This design was run with a modified .lib file in place of the original IHP SG13G2 PDK's. Gate delays, capacitances and power were changed (see the excerpt below), so these are not the results of the original IHP SG13G2. The PDK's .lef, .gds and wire RC files are unchanged.

## src/rtl/npu_chk_pkg.sv

```systemverilog
// Shared types, default sizes and helpers for the npu_res_checker slice.
// Default lane geometry mirrors globals_sv (N=4, W=16, PARTS=2).
package npu_chk_pkg;

  localparam int N_DEF     = 4;
  localparam int W_DEF     = 16;
  localparam int PARTS_DEF = 2;

  typedef enum logic [1:0] {
    ST_IDLE  = 2'd0,
    ST_RUN   = 2'd1,
    ST_DRAIN = 2'd2,
    ST_DONE  = 2'd3
  } state_t;

  function automatic int lpb_of(input int w, input int parts);
    return w / parts;
  endfunction

  function automatic int part_w_of(input int parts);
    return (parts > 1) ? $clog2(parts) : 1;
  endfunction

  localparam int LPB    = lpb_of(W_DEF, PARTS_DEF);
  localparam int PART_W = part_w_of(PARTS_DEF);

  // Clamp at max instead of wrapping.
  function automatic logic [31:0] sat_add(input logic [31:0] a, input logic [31:0] b,
                                          input logic [31:0] max);
    logic [32:0] s;
    s = {1'b0, a} + {1'b0, b};
    return (s > {1'b0, max}) ? max : s[31:0];
  endfunction

endpackage

```

## src/rtl/npu_chk_lane_cmp.sv

```systemverilog
// Combinational lane comparator: picks the golden slice for the beat's part,
// builds the mismatch mask, its popcount and the lowest mismatching lane.
module npu_chk_lane_cmp
  import npu_chk_pkg::*;
#(
  parameter int N      = N_DEF,
  parameter int W      = W_DEF,
  parameter int PARTS  = PARTS_DEF,
  parameter int LANES  = lpb_of(W, PARTS),
  parameter int PRT_W  = part_w_of(PARTS),
  parameter int LANE_W = (LANES > 1) ? $clog2(LANES) : 1,
  parameter int POP_W  = $clog2(LANES + 1)
) (
  input  logic [N*LANES-1:0] data,
  input  logic [PRT_W-1:0]   part,
  input  logic [N*W-1:0]     gold,
  output logic               part_ok,
  output logic               any_err,
  output logic [POP_W-1:0]   pop,
  output logic [LANE_W-1:0]  first_lane
);

  logic [N*LANES-1:0] slice;
  logic [LANES-1:0]   mask;

  assign part_ok = (32'(part) < PARTS);

  // Lane 0 sits in the MSBs, so part p starts p*LANES lanes below the top.
  always_comb begin
    slice = '0;
    for (int p = 0; p < PARTS; p++) begin
      if (part == PRT_W'(p)) slice = gold[N*W-1-p*N*LANES -: N*LANES];
    end
  end

  always_comb begin
    mask       = '0;
    pop        = '0;
    first_lane = '0;
    for (int k = 0; k < LANES; k++) begin
      mask[k] = part_ok && (data[N*LANES-1-k*N -: N] != slice[N*LANES-1-k*N -: N]);
    end
    for (int k = 0; k < LANES; k++) begin
      pop = pop + POP_W'(mask[k]);
    end
    for (int k = LANES - 1; k >= 0; k--) begin
      if (mask[k]) first_lane = LANE_W'(k);
    end
  end

  assign any_err = |mask;

endmodule

```

## config.mk

```make
export PLATFORM = ihp-sg13g2
export DESIGN_NAME = npu_chk_lane_cmp
export DESIGN_NICKNAME = d
export VERILOG_FILES = /design/src/rtl/npu_chk_pkg.sv /design/src/rtl/npu_chk_lane_cmp.sv
export SDC_FILE = /design/constraint.sdc
export NUM_CORES = 1
export LEC_CHECK = 0
export ABC_AREA = 1
export BUFFER_PORTS_ARGS = -buffer_cell sg13g2_buf_2
export CAP_MARGIN = 0
export CORE_MARGIN = 22
export CORE_UTILIZATION = 44
export DETAILED_ROUTE_END_ITERATION = 12
export LIB_FILES = /design/modified/sg13g2_stdcell_typ_1p20V_25C.lib
export PLACE_DENSITY = 0.81
export REMOVE_ABC_BUFFERS = 1
export SETUP_SLACK_MARGIN = 0.4
export SLEW_MARGIN = 0
export SYNTH_ARGS = -nofsm -noshare
export SYNTH_HDL_FRONTEND = slang
export SYNTH_SLANG_ARGS = --single-unit
```

## constraint.sdc

```tcl
create_clock -name vclk -period 2.85
set_input_delay 0.855 -clock vclk [all_inputs]
set_output_delay 0.855 -clock vclk [all_outputs]
set_load 0.02 [all_outputs]
```

## ihp-sg13g2_excerpts/config.mk

```make
# From ihp-sg13g2/config.mk (excerpt)
# A value set with ?= is a default, which the design's own settings replace.
export DONT_USE_CELLS += \
sg13g2_lgcp_1 \
sg13g2_sighold \
sg13g2_slgcp_1 \
sg13g2_dfrbp_2
export IO_PLACER_V ?= Metal2
export IO_PLACER_H ?= Metal3
export CORE_MARGIN ?= 17.5
export PLACE_DENSITY ?= 0.65
export MIN_ROUTING_LAYER    ?= Metal2
export MAX_ROUTING_LAYER    ?= Metal5
```

## ihp-sg13g2_excerpts/tech.lef

```lef
# From ihp-sg13g2/lef/sg13g2_tech.lef (excerpt)
LAYER Metal1
  TYPE ROUTING ;
  DIRECTION HORIZONTAL ;
  PITCH 0.42 ;
  WIDTH 0.16 ;
END Metal1
LAYER Metal2
  TYPE ROUTING ;
  DIRECTION VERTICAL ;
  PITCH 0.48 ;
  WIDTH 0.20 ;
END Metal2
LAYER Metal3
  TYPE ROUTING ;
  DIRECTION HORIZONTAL ;
  PITCH 0.42 ;
  WIDTH 0.20 ;
END Metal3
LAYER Metal4
  TYPE ROUTING ;
  DIRECTION VERTICAL ;
  PITCH 0.48 ;
  WIDTH 0.20 ;
END Metal4
LAYER Metal5
  TYPE ROUTING ;
  DIRECTION HORIZONTAL ;
  PITCH 0.42 ;
  WIDTH 0.20 ;
END Metal5
# From ihp-sg13g2/lef/sg13g2_stdcell.lef (excerpt)
SITE CoreSite
  CLASS CORE ;
  SIZE 0.48 BY 3.78 ;
END CoreSite
```

## ihp-sg13g2_excerpts/setRC.tcl

```tcl
# From ihp-sg13g2/setRC.tcl (excerpt)
# Resistance in kohm and capacitance in pF, per um of wire. Final timing uses extracted values instead.
set_layer_rc -layer Metal2 -resistance 2.53519E-03 -capacitance 1.69121E-04
set_layer_rc -layer Metal3 -resistance 1.54329E-03 -capacitance 1.82832E-04
set_layer_rc -layer Metal4 -resistance 6.31424E-04 -capacitance 1.66454E-04
set_layer_rc -layer Metal5 -resistance 6.84051E-04 -capacitance 8.57431E-05
set_wire_rc -signal -resistance 2.07259E-03 -capacitance 1.73072E-04
set_wire_rc -clock -resistance 2.48603E-03 -capacitance 1.44812E-04
```

## ihp-sg13g2_excerpts/modified/cells.lib

```liberty
/* modified .lib: these are not the original PDK's values */
/* Excerpt of the modified library that the flow read. It holds, for a selection of cell families,
   the type with the most total area after synthesis. Some cells of the worst setup path after
   synthesis are included. Delay tables are given for some arcs of that path, cut to the rows and
   columns near its slews and loads. Where several tables fit an arc's edges, the slowest sets its
   delay; tables that set no delay on this path are left out. The other tables are samples, cut to
   their first index points. Other cells, attributes and tables are omitted. */
/* /design/modified/sg13g2_stdcell_typ_1p20V_25C.lib (modified) */
library (sg13g2_stdcell_typ_1p20V_25C) {
  delay_model : table_lookup;
  capacitive_load_unit (1,pf);
  leakage_power_unit : "1pW";
  time_unit : "1ns";
  voltage_unit : "1V";
  nom_voltage : 1.2;
  power_lut_template (POWER_7x7ds1) {
    variable_1 : input_transition_time;
    variable_2 : total_output_net_capacitance;
  }
  lu_table_template (TIMING_DELAY_7x7ds1) {
    variable_1 : input_net_transition;
    variable_2 : total_output_net_capacitance;
  }
  cell (sg13g2_a21oi_1) {
    area : 9.072;
    cell_leakage_power : 159.123;
    pin (Y) {
      direction : "output";
      function : "!((A1*A2)+B1)";
      timing () {
        related_pin : "B1";
        timing_sense : negative_unate;
        timing_type : combinational;
        when : "(A1 * !A2)";
        cell_fall (TIMING_DELAY_7x7ds1) {
          index_1 ("0.0186, 0.0966, 0.174");
          index_2 ("0.001, 0.0234");
          values ( \
            "0.0220385, 0.0736096", \
            "0.043608, 0.119318", \
            "0.055086, 0.153469" \
          );
        }
      }
      internal_power () {
        related_pin : "B1";
        rise_power (POWER_7x7ds1) {
          index_1 ("0.0186, 0.0966");
          index_2 ("0.001, 0.0234, 0.039");
          values ( \
            "0.00154335, 0.00185128, 0.00182287", \
            "0.00150244, 0.00168001, 0.00171306" \
          );
        }
      }
    }
    pin (A1) {
      direction : "input";
      capacitance : 0.0030742;
    }
    pin (A2) {
      direction : "input";
      capacitance : 0.00311048;
    }
    pin (B1) {
      direction : "input";
      capacitance : 0.00293586;
    }
  }
  cell (sg13g2_and3_1) {
    area : 12.7008;
    cell_leakage_power : 114.396;
    pin (X) {
      direction : "output";
      function : "(A*B*C)";
      timing () {
        related_pin : "A";
        timing_sense : positive_unate;
        timing_type : combinational;
        cell_rise (TIMING_DELAY_7x7ds1) {
          index_1 ("0.0186, 0.0966");
          index_2 ("0.001, 0.0234");
          values ( \
            "0.103385, 0.190334", \
            "0.139955, 0.227491" \
          );
        }
      }
    }
    pin (A) {
      direction : "input";
      capacitance : 0.00268786;
    }
    pin (B) {
      direction : "input";
      capacitance : 0.00266527;
    }
    pin (C) {
      direction : "input";
      capacitance : 0.00267383;
    }
  }
  cell (sg13g2_buf_16) {
    area : 45.36;
    cell_leakage_power : 955.919;
    pin (X) {
      direction : "output";
      function : "A";
    }
    pin (A) {
      direction : "input";
      capacitance : 0.0177319;
    }
  }
  cell (sg13g2_buf_8) {
    area : 23.5872;
    pin (X) {
      direction : "output";
      function : "A";
      timing () {
        related_pin : "A";
        timing_sense : positive_unate;
        timing_type : combinational;
        cell_fall (TIMING_DELAY_7x7ds1) {
          index_1 ("0.0186, 0.0966");
          index_2 ("0.001, 0.1872, 0.312");
          values ( \
            "0.064932, 0.132442, 0.169231", \
            "0.103204, 0.17196, 0.208811" \
          );
        }
      }
    }
    pin (A) {
      direction : "input";
      capacitance : 0.00890841;
    }
  }
  cell (sg13g2_inv_1) {
    area : 5.4432;
    cell_leakage_power : 64.8933;
    pin (Y) {
      direction : "output";
      function : "!(A)";
      timing () {
        related_pin : "A";
        timing_sense : negative_unate;
        timing_type : combinational;
        cell_rise (TIMING_DELAY_7x7ds1) {
          index_1 ("0.0186, 0.0966");
          index_2 ("0.001, 0.0234, 0.039");
          values ( \
            "0.0302301, 0.124798, 0.188361", \
            "0.0585551, 0.187247, 0.253343" \
          );
        }
      }
    }
    pin (A) {
      direction : "input";
      capacitance : 0.00286745;
    }
  }
  cell (sg13g2_nand2_1) {
    area : 7.2576;
    cell_leakage_power : 105.619;
    pin (Y) {
      direction : "output";
      function : "!(A*B)";
      internal_power () {
        related_pin : "B";
        rise_power (POWER_7x7ds1) {
          index_1 ("0.0186, 0.0966, 0.174");
          index_2 ("0.001, 0.0234");
          values ( \
            "0.00182224, 0.00196007", \
            "0.00167973, 0.0018329", \
            "0.00178841, 0.00177529" \
          );
        }
      }
    }
    pin (A) {
      direction : "input";
      capacitance : 0.00265506;
    }
    pin (B) {
      direction : "input";
      capacitance : 0.00273987;
    }
  }
  cell (sg13g2_nand2_2) {
    area : 10.8864;
    pin (Y) {
      direction : "output";
      function : "!(A*B)";
      timing () {
        related_pin : "A";
        timing_sense : negative_unate;
        timing_type : combinational;
        cell_fall (TIMING_DELAY_7x7ds1) {
          index_1 ("0.0186, 0.0966");
          index_2 ("0.001, 0.0468");
          values ( \
            "0.0274814, 0.127202", \
            "0.0481776, 0.168186" \
          );
        }
      }
    }
    pin (A) {
      direction : "input";
      capacitance : 0.00514429;
    }
    pin (B) {
      direction : "input";
      capacitance : 0.00525608;
    }
  }
  cell (sg13g2_nor2_1) {
    area : 7.2576;
    cell_leakage_power : 59.7049;
    pin (Y) {
      direction : "output";
      function : "!(A+B)";
    }
    pin (A) {
      direction : "input";
      capacitance : 0.00246295;
    }
    pin (B) {
      direction : "input";
      capacitance : 0.00236444;
    }
  }
  cell (sg13g2_nor2_2) {
    area : 10.8864;
    pin (Y) {
      direction : "output";
      function : "!(A+B)";
      timing () {
        related_pin : "B";
        timing_sense : negative_unate;
        timing_type : combinational;
        cell_rise (TIMING_DELAY_7x7ds1) {
          index_1 ("0.0186, 0.0966");
          index_2 ("0.001, 0.0234");
          values ( \
            "0.0304397, 0.0973309", \
            "0.0505532, 0.130577" \
          );
        }
      }
    }
    pin (A) {
      direction : "input";
      capacitance : 0.00470069;
    }
    pin (B) {
      direction : "input";
      capacitance : 0.0045395;
    }
  }
  cell (sg13g2_nor4_2) {
    area : 21.7728;
    pin (Y) {
      direction : "output";
      function : "!(A+B+C+D)";
      timing () {
        related_pin : "C";
        timing_sense : negative_unate;
        timing_type : combinational;
        cell_rise (TIMING_DELAY_7x7ds1) {
          index_1 ("0.0186, 0.0966");
          index_2 ("0.001, 0.0468");
          values ( \
            "0.0896598, 0.359176", \
            "0.112862, 0.384776" \
          );
        }
      }
    }
    pin (A) {
      direction : "input";
      capacitance : 0.00466469;
    }
    pin (B) {
      direction : "input";
      capacitance : 0.0046309;
    }
    pin (C) {
      direction : "input";
      capacitance : 0.00459437;
    }
    pin (D) {
      direction : "input";
      capacitance : 0.00448252;
    }
  }
  cell (sg13g2_o21ai_1) {
    area : 9.072;
    cell_leakage_power : 143.103;
    pin (Y) {
      direction : "output";
      function : "!((A1+A2)*B1)";
      timing () {
        related_pin : "A1";
        timing_sense : negative_unate;
        timing_type : combinational;
        cell_rise (TIMING_DELAY_7x7ds1) {
          index_1 ("0.0186, 0.0966, 0.174");
          index_2 ("0.001, 0.0234, 0.039");
          values ( \
            "0.0795414, 0.266116, 0.393871", \
            "0.113464, 0.304678, 0.43277", \
            "0.135522, 0.33768, 0.466241" \
          );
        }
      }
    }
    pin (A1) {
      direction : "input";
      capacitance : 0.00323669;
    }
    pin (A2) {
      direction : "input";
      capacitance : 0.00320698;
    }
    pin (B1) {
      direction : "input";
      capacitance : 0.00308124;
    }
  }
  cell (sg13g2_or2_2) {
    area : 10.8864;
    cell_leakage_power : 116.002;
    pin (X) {
      direction : "output";
      function : "(A+B)";
      timing () {
        related_pin : "A";
        timing_sense : positive_unate;
        timing_type : combinational;
        cell_rise (TIMING_DELAY_7x7ds1) {
          index_1 ("0.0186, 0.0966, 0.174");
          index_2 ("0.001, 0.0468, 0.078");
          values ( \
            "0.0579223, 0.120223, 0.158202", \
            "0.0940661, 0.157035, 0.194999", \
            "0.118757, 0.18359, 0.221492" \
          );
        }
      }
    }
    pin (A) {
      direction : "input";
      capacitance : 0.00221048;
    }
    pin (B) {
      direction : "input";
      capacitance : 0.00205527;
    }
  }
  cell (sg13g2_tiehi) {
    area : 7.2576;
    cell_leakage_power : 39.4849;
    pin (L_HI) {
      direction : "output";
      function : "1";
    }
  }
  cell (sg13g2_xnor2_1) {
    area : 14.5152;
    cell_leakage_power : 186.976;
    pin (Y) {
      direction : "output";
      function : "!(A^B)";
      timing () {
        related_pin : "B";
        timing_sense : positive_unate;
        timing_type : combinational;
        when : "A";
        cell_fall (TIMING_DELAY_7x7ds1) {
          index_1 ("0.0186, 0.0966");
          index_2 ("0.001, 0.0234");
          values ( \
            "0.112946, 0.256208", \
            "0.163214, 0.310265" \
          );
        }
      }
      internal_power () {
        related_pin : "B";
        rise_power (POWER_7x7ds1) {
          index_1 ("0.0186, 0.0966");
          index_2 ("0.001, 0.0234");
          values ( \
            "0.00509098, 0.00506982", \
            "0.00487518, 0.00497608" \
          );
        }
      }
    }
    pin (A) {
      direction : "input";
      capacitance : 0.00500339;
    }
    pin (B) {
      direction : "input";
      capacitance : 0.0045286;
    }
  }
}
```

Results with the modified .lib:
# ---- Word-level counts from Yosys, hierarchy flattened
# Cells that the tools add are included.
# Widths: inputs -> output; s select.
dict set report word_totals {
  inputBits 97
  output_inout_bits 9
  elab_cells 25
  reg_bits 0
}
dict set report classes {
  n_eq_ne 8
  n_addsub 7
  muxes 9
  n_reduce_logical 1
}
# operator count
set ops {}
lappend ops {{$mux 32} 1}
lappend ops {{$ne 4x4->1} 8}
lappend ops {{$mux 3} 8}
lappend ops {{$add 4x1->4} 4}
lappend ops {{$reduce_or 8->1} 1}
lappend ops {{$add 3x1->4} 1}
lappend ops {{$add 2x1->3} 1}
lappend ops {{$add 1x1->2} 1}

# ---- Depth between registers and ports, before layout
dict set report depth {
  depth_word 10
  depth_mapped 23
  depth_no_buf 22
}

# ---- Worst setup path before layout
# Ideal clock, no wire load.
dict set report synth_timing {
  kind {input-to-output}
  start {input part}
  end {output pop[3]}
  n_path_buf 4
  path_stages 15
  setup_slack_ns -0.180
  required_time_ns 1.995
  arrival_time_ns 2.175
  path_cell_list {buf_16 -> buf_16 -> buf_8 -> buf_8 -> nor2b_1 -> a21oi_1 -> xnor2_1 -> nor4_2 -> nand2b_2 -> nand2_1 -> nand2_1 -> nand2_2 -> nor2_2 -> nand2_2 -> nor2_1}
}
dict set report synth_via {
  elab_chain_len 9
  word_cells_on_any_way 16
  cone_classes {add/sub: 7; eq/ne: 8; mux: 1}
}
# element line_no
set synth_lines {}
lappend synth_lines {{start, declared} npu_chk_lane_cmp.sv:15} ;# input logic [PRT_W-1:0] part,
lappend synth_lines {{$mux 32 *} npu_chk_lane_cmp.sv:32} ;# if (part == PRT_W'(p)) slice = gold[N*W-1-p*N*LANES -: N*LANES];
lappend synth_lines {{$ne 4x4->1} npu_chk_lane_cmp.sv:41} ;# mask[k] = part_ok && (data[N*LANES-1-k*N -: N] != slice[N*LANES-1-k*N -: N]);
lappend synth_lines {{$add 1x1->2} npu_chk_lane_cmp.sv:44} ;# pop = pop + POP_W'(mask[k]);
lappend synth_lines {{$add 2x1->3} npu_chk_lane_cmp.sv:44}
lappend synth_lines {{$add 3x1->4} npu_chk_lane_cmp.sv:44}
lappend synth_lines {{$add 4x1->4 (3 in a row)} npu_chk_lane_cmp.sv:44}
lappend synth_lines {{$add 4x1->4 *} npu_chk_lane_cmp.sv:44}
lappend synth_lines {{end, declared} npu_chk_lane_cmp.sv:19} ;# output logic [POP_W-1:0] pop,
# Every way passes the cells marked *; elsewhere a longest branch is shown, timed or not.

# ---- Worst setup path after layout
dict set report layout_timing {
  start {input part}
  end {output pop[0]}
}
# The elaborated chain is that of the path after synthesis.

# ---- Use of the excerpt's cells after synthesis
# cell count area_um2
set synth_cell_usage {}
lappend synth_cell_usage {nand2_1 69 500.8}
lappend synth_cell_usage {nand2_2 24 261.3}
lappend synth_cell_usage {xnor2_1 17 246.8}
lappend synth_cell_usage {a21oi_1 24 217.7}
lappend synth_cell_usage {nor2_1 27 196.0}
lappend synth_cell_usage {inv_1 26 141.5}
lappend synth_cell_usage {buf_16 3 136.1}
lappend synth_cell_usage {nor2_2 8 87.1}
lappend synth_cell_usage {buf_8 3 70.8}
lappend synth_cell_usage {o21ai_1 4 36.3}
lappend synth_cell_usage {and3_1 2 25.4}
lappend synth_cell_usage {nor4_2 1 21.8}
lappend synth_cell_usage {or2_2 1 10.9}
lappend synth_cell_usage {tiehi 1 7.3}
lappend synth_cell_usage {{types not in the excerpt (14)} 71 727.6}
lappend synth_cell_usage {{all cells} 281 2687.1}

# ---- Cell delays on the worst setup path before layout
# Ideal clock, no wire load.
dict set report synth_launch {
  kind {input-to-output}
  input_arrival_ns 0.8550
}
# cell pins edge_in_out input_slew_ns output_load_pF cell_delay_ns t_out_ns
set synth_arcs {}
lappend synth_arcs {buf_16 {A -> X} {fall -> fall} 0.0000 0.0604 0.0668 0.9218}
lappend synth_arcs {buf_16 {A -> X} {fall -> fall} 0.0274 0.0471 0.0778 0.9996}
lappend synth_arcs {buf_8 {A -> X} {fall -> fall} 0.0258 0.0360 0.0812 1.0807}
lappend synth_arcs {buf_8 {A -> X} {fall -> fall} 0.0300 0.0278 0.0803 1.1610}
lappend synth_arcs {nor2b_1 {A -> Y} {fall -> rise} 0.0271 0.0030 0.0488 1.2099}
lappend synth_arcs {a21oi_1 {B1 -> Y} {rise -> fall} 0.0446 0.0045 0.0386 1.2484}
lappend synth_arcs {xnor2_1 {B -> Y} {fall -> fall} 0.0478 0.0046 0.1549 1.4033}
lappend synth_arcs {nor4_2 {C -> Y} {fall -> rise} 0.0766 0.0183 0.2092 1.6125}
lappend synth_arcs {nand2b_2 {A_N -> Y} {rise -> rise} 0.2109 0.0054 0.1484 1.7609}
lappend synth_arcs {nand2_1 {A -> Y} {rise -> fall} 0.0362 0.0026 0.0420 1.8029}
lappend synth_arcs {nand2_1 {A -> Y} {fall -> rise} 0.0309 0.0052 0.0384 1.8413}
lappend synth_arcs {nand2_2 {A -> Y} {rise -> fall} 0.0440 0.0089 0.0526 1.8939}
lappend synth_arcs {nor2_2 {B -> Y} {fall -> rise} 0.0427 0.0108 0.0676 1.9616}
lappend synth_arcs {nand2_2 {B -> Y} {rise -> fall} 0.0644 0.0071 0.0611 2.0226}
lappend synth_arcs {nor2_1 {B -> Y} {fall -> rise} 0.0374 0.0200 0.1527 2.1754}
dict set report synth_path_end {
  arrival_time_ns 2.1754
  required_time_ns 1.9950
  setup_slack_ns -0.1804
}

Results with the modified .lib:
==> reports/qor.yml <==
start_util_pct: 45.7
hold_path_class: "in2out"
violations: "setup timing"
io_pins: 106
worstPathArrival_ps: 2550
p_sw_share_pct: 55.3
nClkBuffers: 0
dp.cells: 421
drt_wl_total_mm: 9.91
rsz0062_at_grt: "yes"
powerDensity_mw_per_mm2: 59.0
tns_ps: -3860
n_antenna_cell: 0
dp_hpwl_mm: 7.06
crit_path_end_kind: "output pin"
flops_and_latches: 0
startpoint_type: "primary input"
combPwrFrac_pct: 100.0
grt.overflow.total: 0
yosysWarnings: 0
core_mm2: 0.00588
taps: 0
die_area_mm2: 0.0149
syn_to_final_growth_pct: 65.8
fin_ws_ps: -556
cap_violations: 0
max_freq_ghz: 0.294
port_buffers: 105
synth.area.top_cells: "nand2_1, nand3_1, nand2_2, xnor2_1, a21oi_1"
worstSetupPathType: "in2out"
wire_per_inst_um: 21.6
drv_slew: 0
drv_fanout: 0
synth_compound_area_share_pct: 13.2
internal-power_w: 0.000117
slew_headroom_pct: 91.6
seqPwrFrac_pct: 0
synth-xor-area-share_pct: 11.3
dr.pass1.iters: 4
synth-simple-area-share_pct: 60.2
layout-drive-gt1-share_pct: 45.4
yosys.cell_types.count: 28
nets: 557
hold_violations: 0
vias: 2401
grt_pass1_vias: 2138
syn_area_mm2: 0.00269
num-fill-cells: 272
regArea_um2: 0
fp-row-count: 20
crit_required_ps: 2000
p_switching_w: 0.000145
chipHeight_um: 122
synthMuxAreaShare_pct: 0
chipWidth_um: 122
vias_per_cell: 5.24
yosysMostFrequentCell: "nand2_1"
drc_errors: 0
finalCriticalPeriod_ps: 3410
status: "finished, violations left"
total_power_w: 0.000263
yosys.area.top_type_share_pct: 18.6
synthTopCellsByCount: "nand2_1, nand3_1, nor2_1"
grt_pass1_wl_mm: 13.7
gp_congestion: 0.555
grt_max_degree: 9
pg_comb_w: 0.000263
ctsHoldBuffers: 0
dp_slack_ps: -672
antenna_found_initial: 0
first_iter_violations: 136
maxPowerGroup: "combinational logic"
yosysSeqAreaShare_pct: 0
seq-power_w: 0
fin_cells: 458
synth_cells: 281
fin_crit_sh_pct: 120
worstMarginPinSlew_ps: 212
report.final.setup_viol: 8
utilization_pct: 75.8
track_usage_pct: 8.22
synth_largest_area_cell: "nand2_1"
path_max_fanout: 8
p_leak_nw: 106
syn_avg_cell_area_um2: 9.56
ir_drop_mv: 0.952
drtAntennaViolNets: 0
synth_comb_area_leader: "simple AND/OR/NAND/NOR gates"
[worst max-delay path, stage by stage]
cell and delay, ps:
buf_16 70, buf_16 80, nand2_1 60, nand2_1 50, nand2_1 70, nand2_1 50, nand3_1 110, nor2_2 110
nand3_1 150, nand3_1 110, nand3_1 170, nand2_2 80, nand2b_2 60, nand2_2 40, nand2_2 50, nand2_2 50
buf_1 80, xnor2_1 140, buf_2 150
[cell type report]
type,instances,area [um2],area share [%]
multi-input combinational,242,2410,54.0
tie,1,7.26,0.163
timing repair buffer,185,1840,41.3
inverter,30,201,4.52
[power groups by stage]
stage | clock [W] | sequential (W) | combinational (W)
2_1_floorplan | 0 | 0 | 0.000118
3_3_place_gp | 0 | 0 | 0.000202
3_5_place_dp | 0 | 0 | 0.000209
4_1_cts | 0 | 0 | 0.000242
5_1_grt | 0 | 0 | 0.000287
[cells by family (layout without fill, tap and decap cells)]
logic type             after synthesis  in the layout
XOR/XNOR                            21             21
AND/OR/NAND/NOR                    186            186
AO/OA/AOI/OAI                       35             35
other                                1              1
buffers and inverters               38            215
[per-stage QoR]
step / area, um2 / hold WS, ps
floorplan: 2460 / 1930
global placement: 3790 / 2170
detailed placement: 3800 / 2190
CTS: 4370 / 2180
global route: 4460 / 2210
finish: 4460 / 2170
[metal layers]
metal	vias to the layer above	routed length (um)	GRT usage (%)
Metal5	-	3	0
Metal1	1231	-	-
Metal2	1023	5700	24.1
Metal4	2	996	0.658
Metal3	145	3210	10.1
[final timing paths]
path	from	end	slack, ps	depth (start not counted)
setup / recovery	part	pop[0]	-560	19
hold / removal	data[28]	first_lane[0]	2170	8
[repair_timing]
item | in CTS | in global routing
gates resized for setup | 47 | 15
endpoints found under the setup margin | 8 | 8
pin swaps | 39 | 11
setup buffers | 32 | 5
gates cloned | 0 | 0
[cell usage in the layout (no fill, tap or decap), drive strengths merged]
cell / count
nor2b: 19
xnor2: 17
a21o: 1
inv: 30
nor4: 1
nand3: 29
nor3: 1
tiehi: 1
and2: 1
nand2b: 4
a21oi: 30
o21ai: 4
nor2: 35
or2: 1
and3: 2
xor2: 4
nand2: 93
buf: 185
Power figures use the tool's default switching activity.
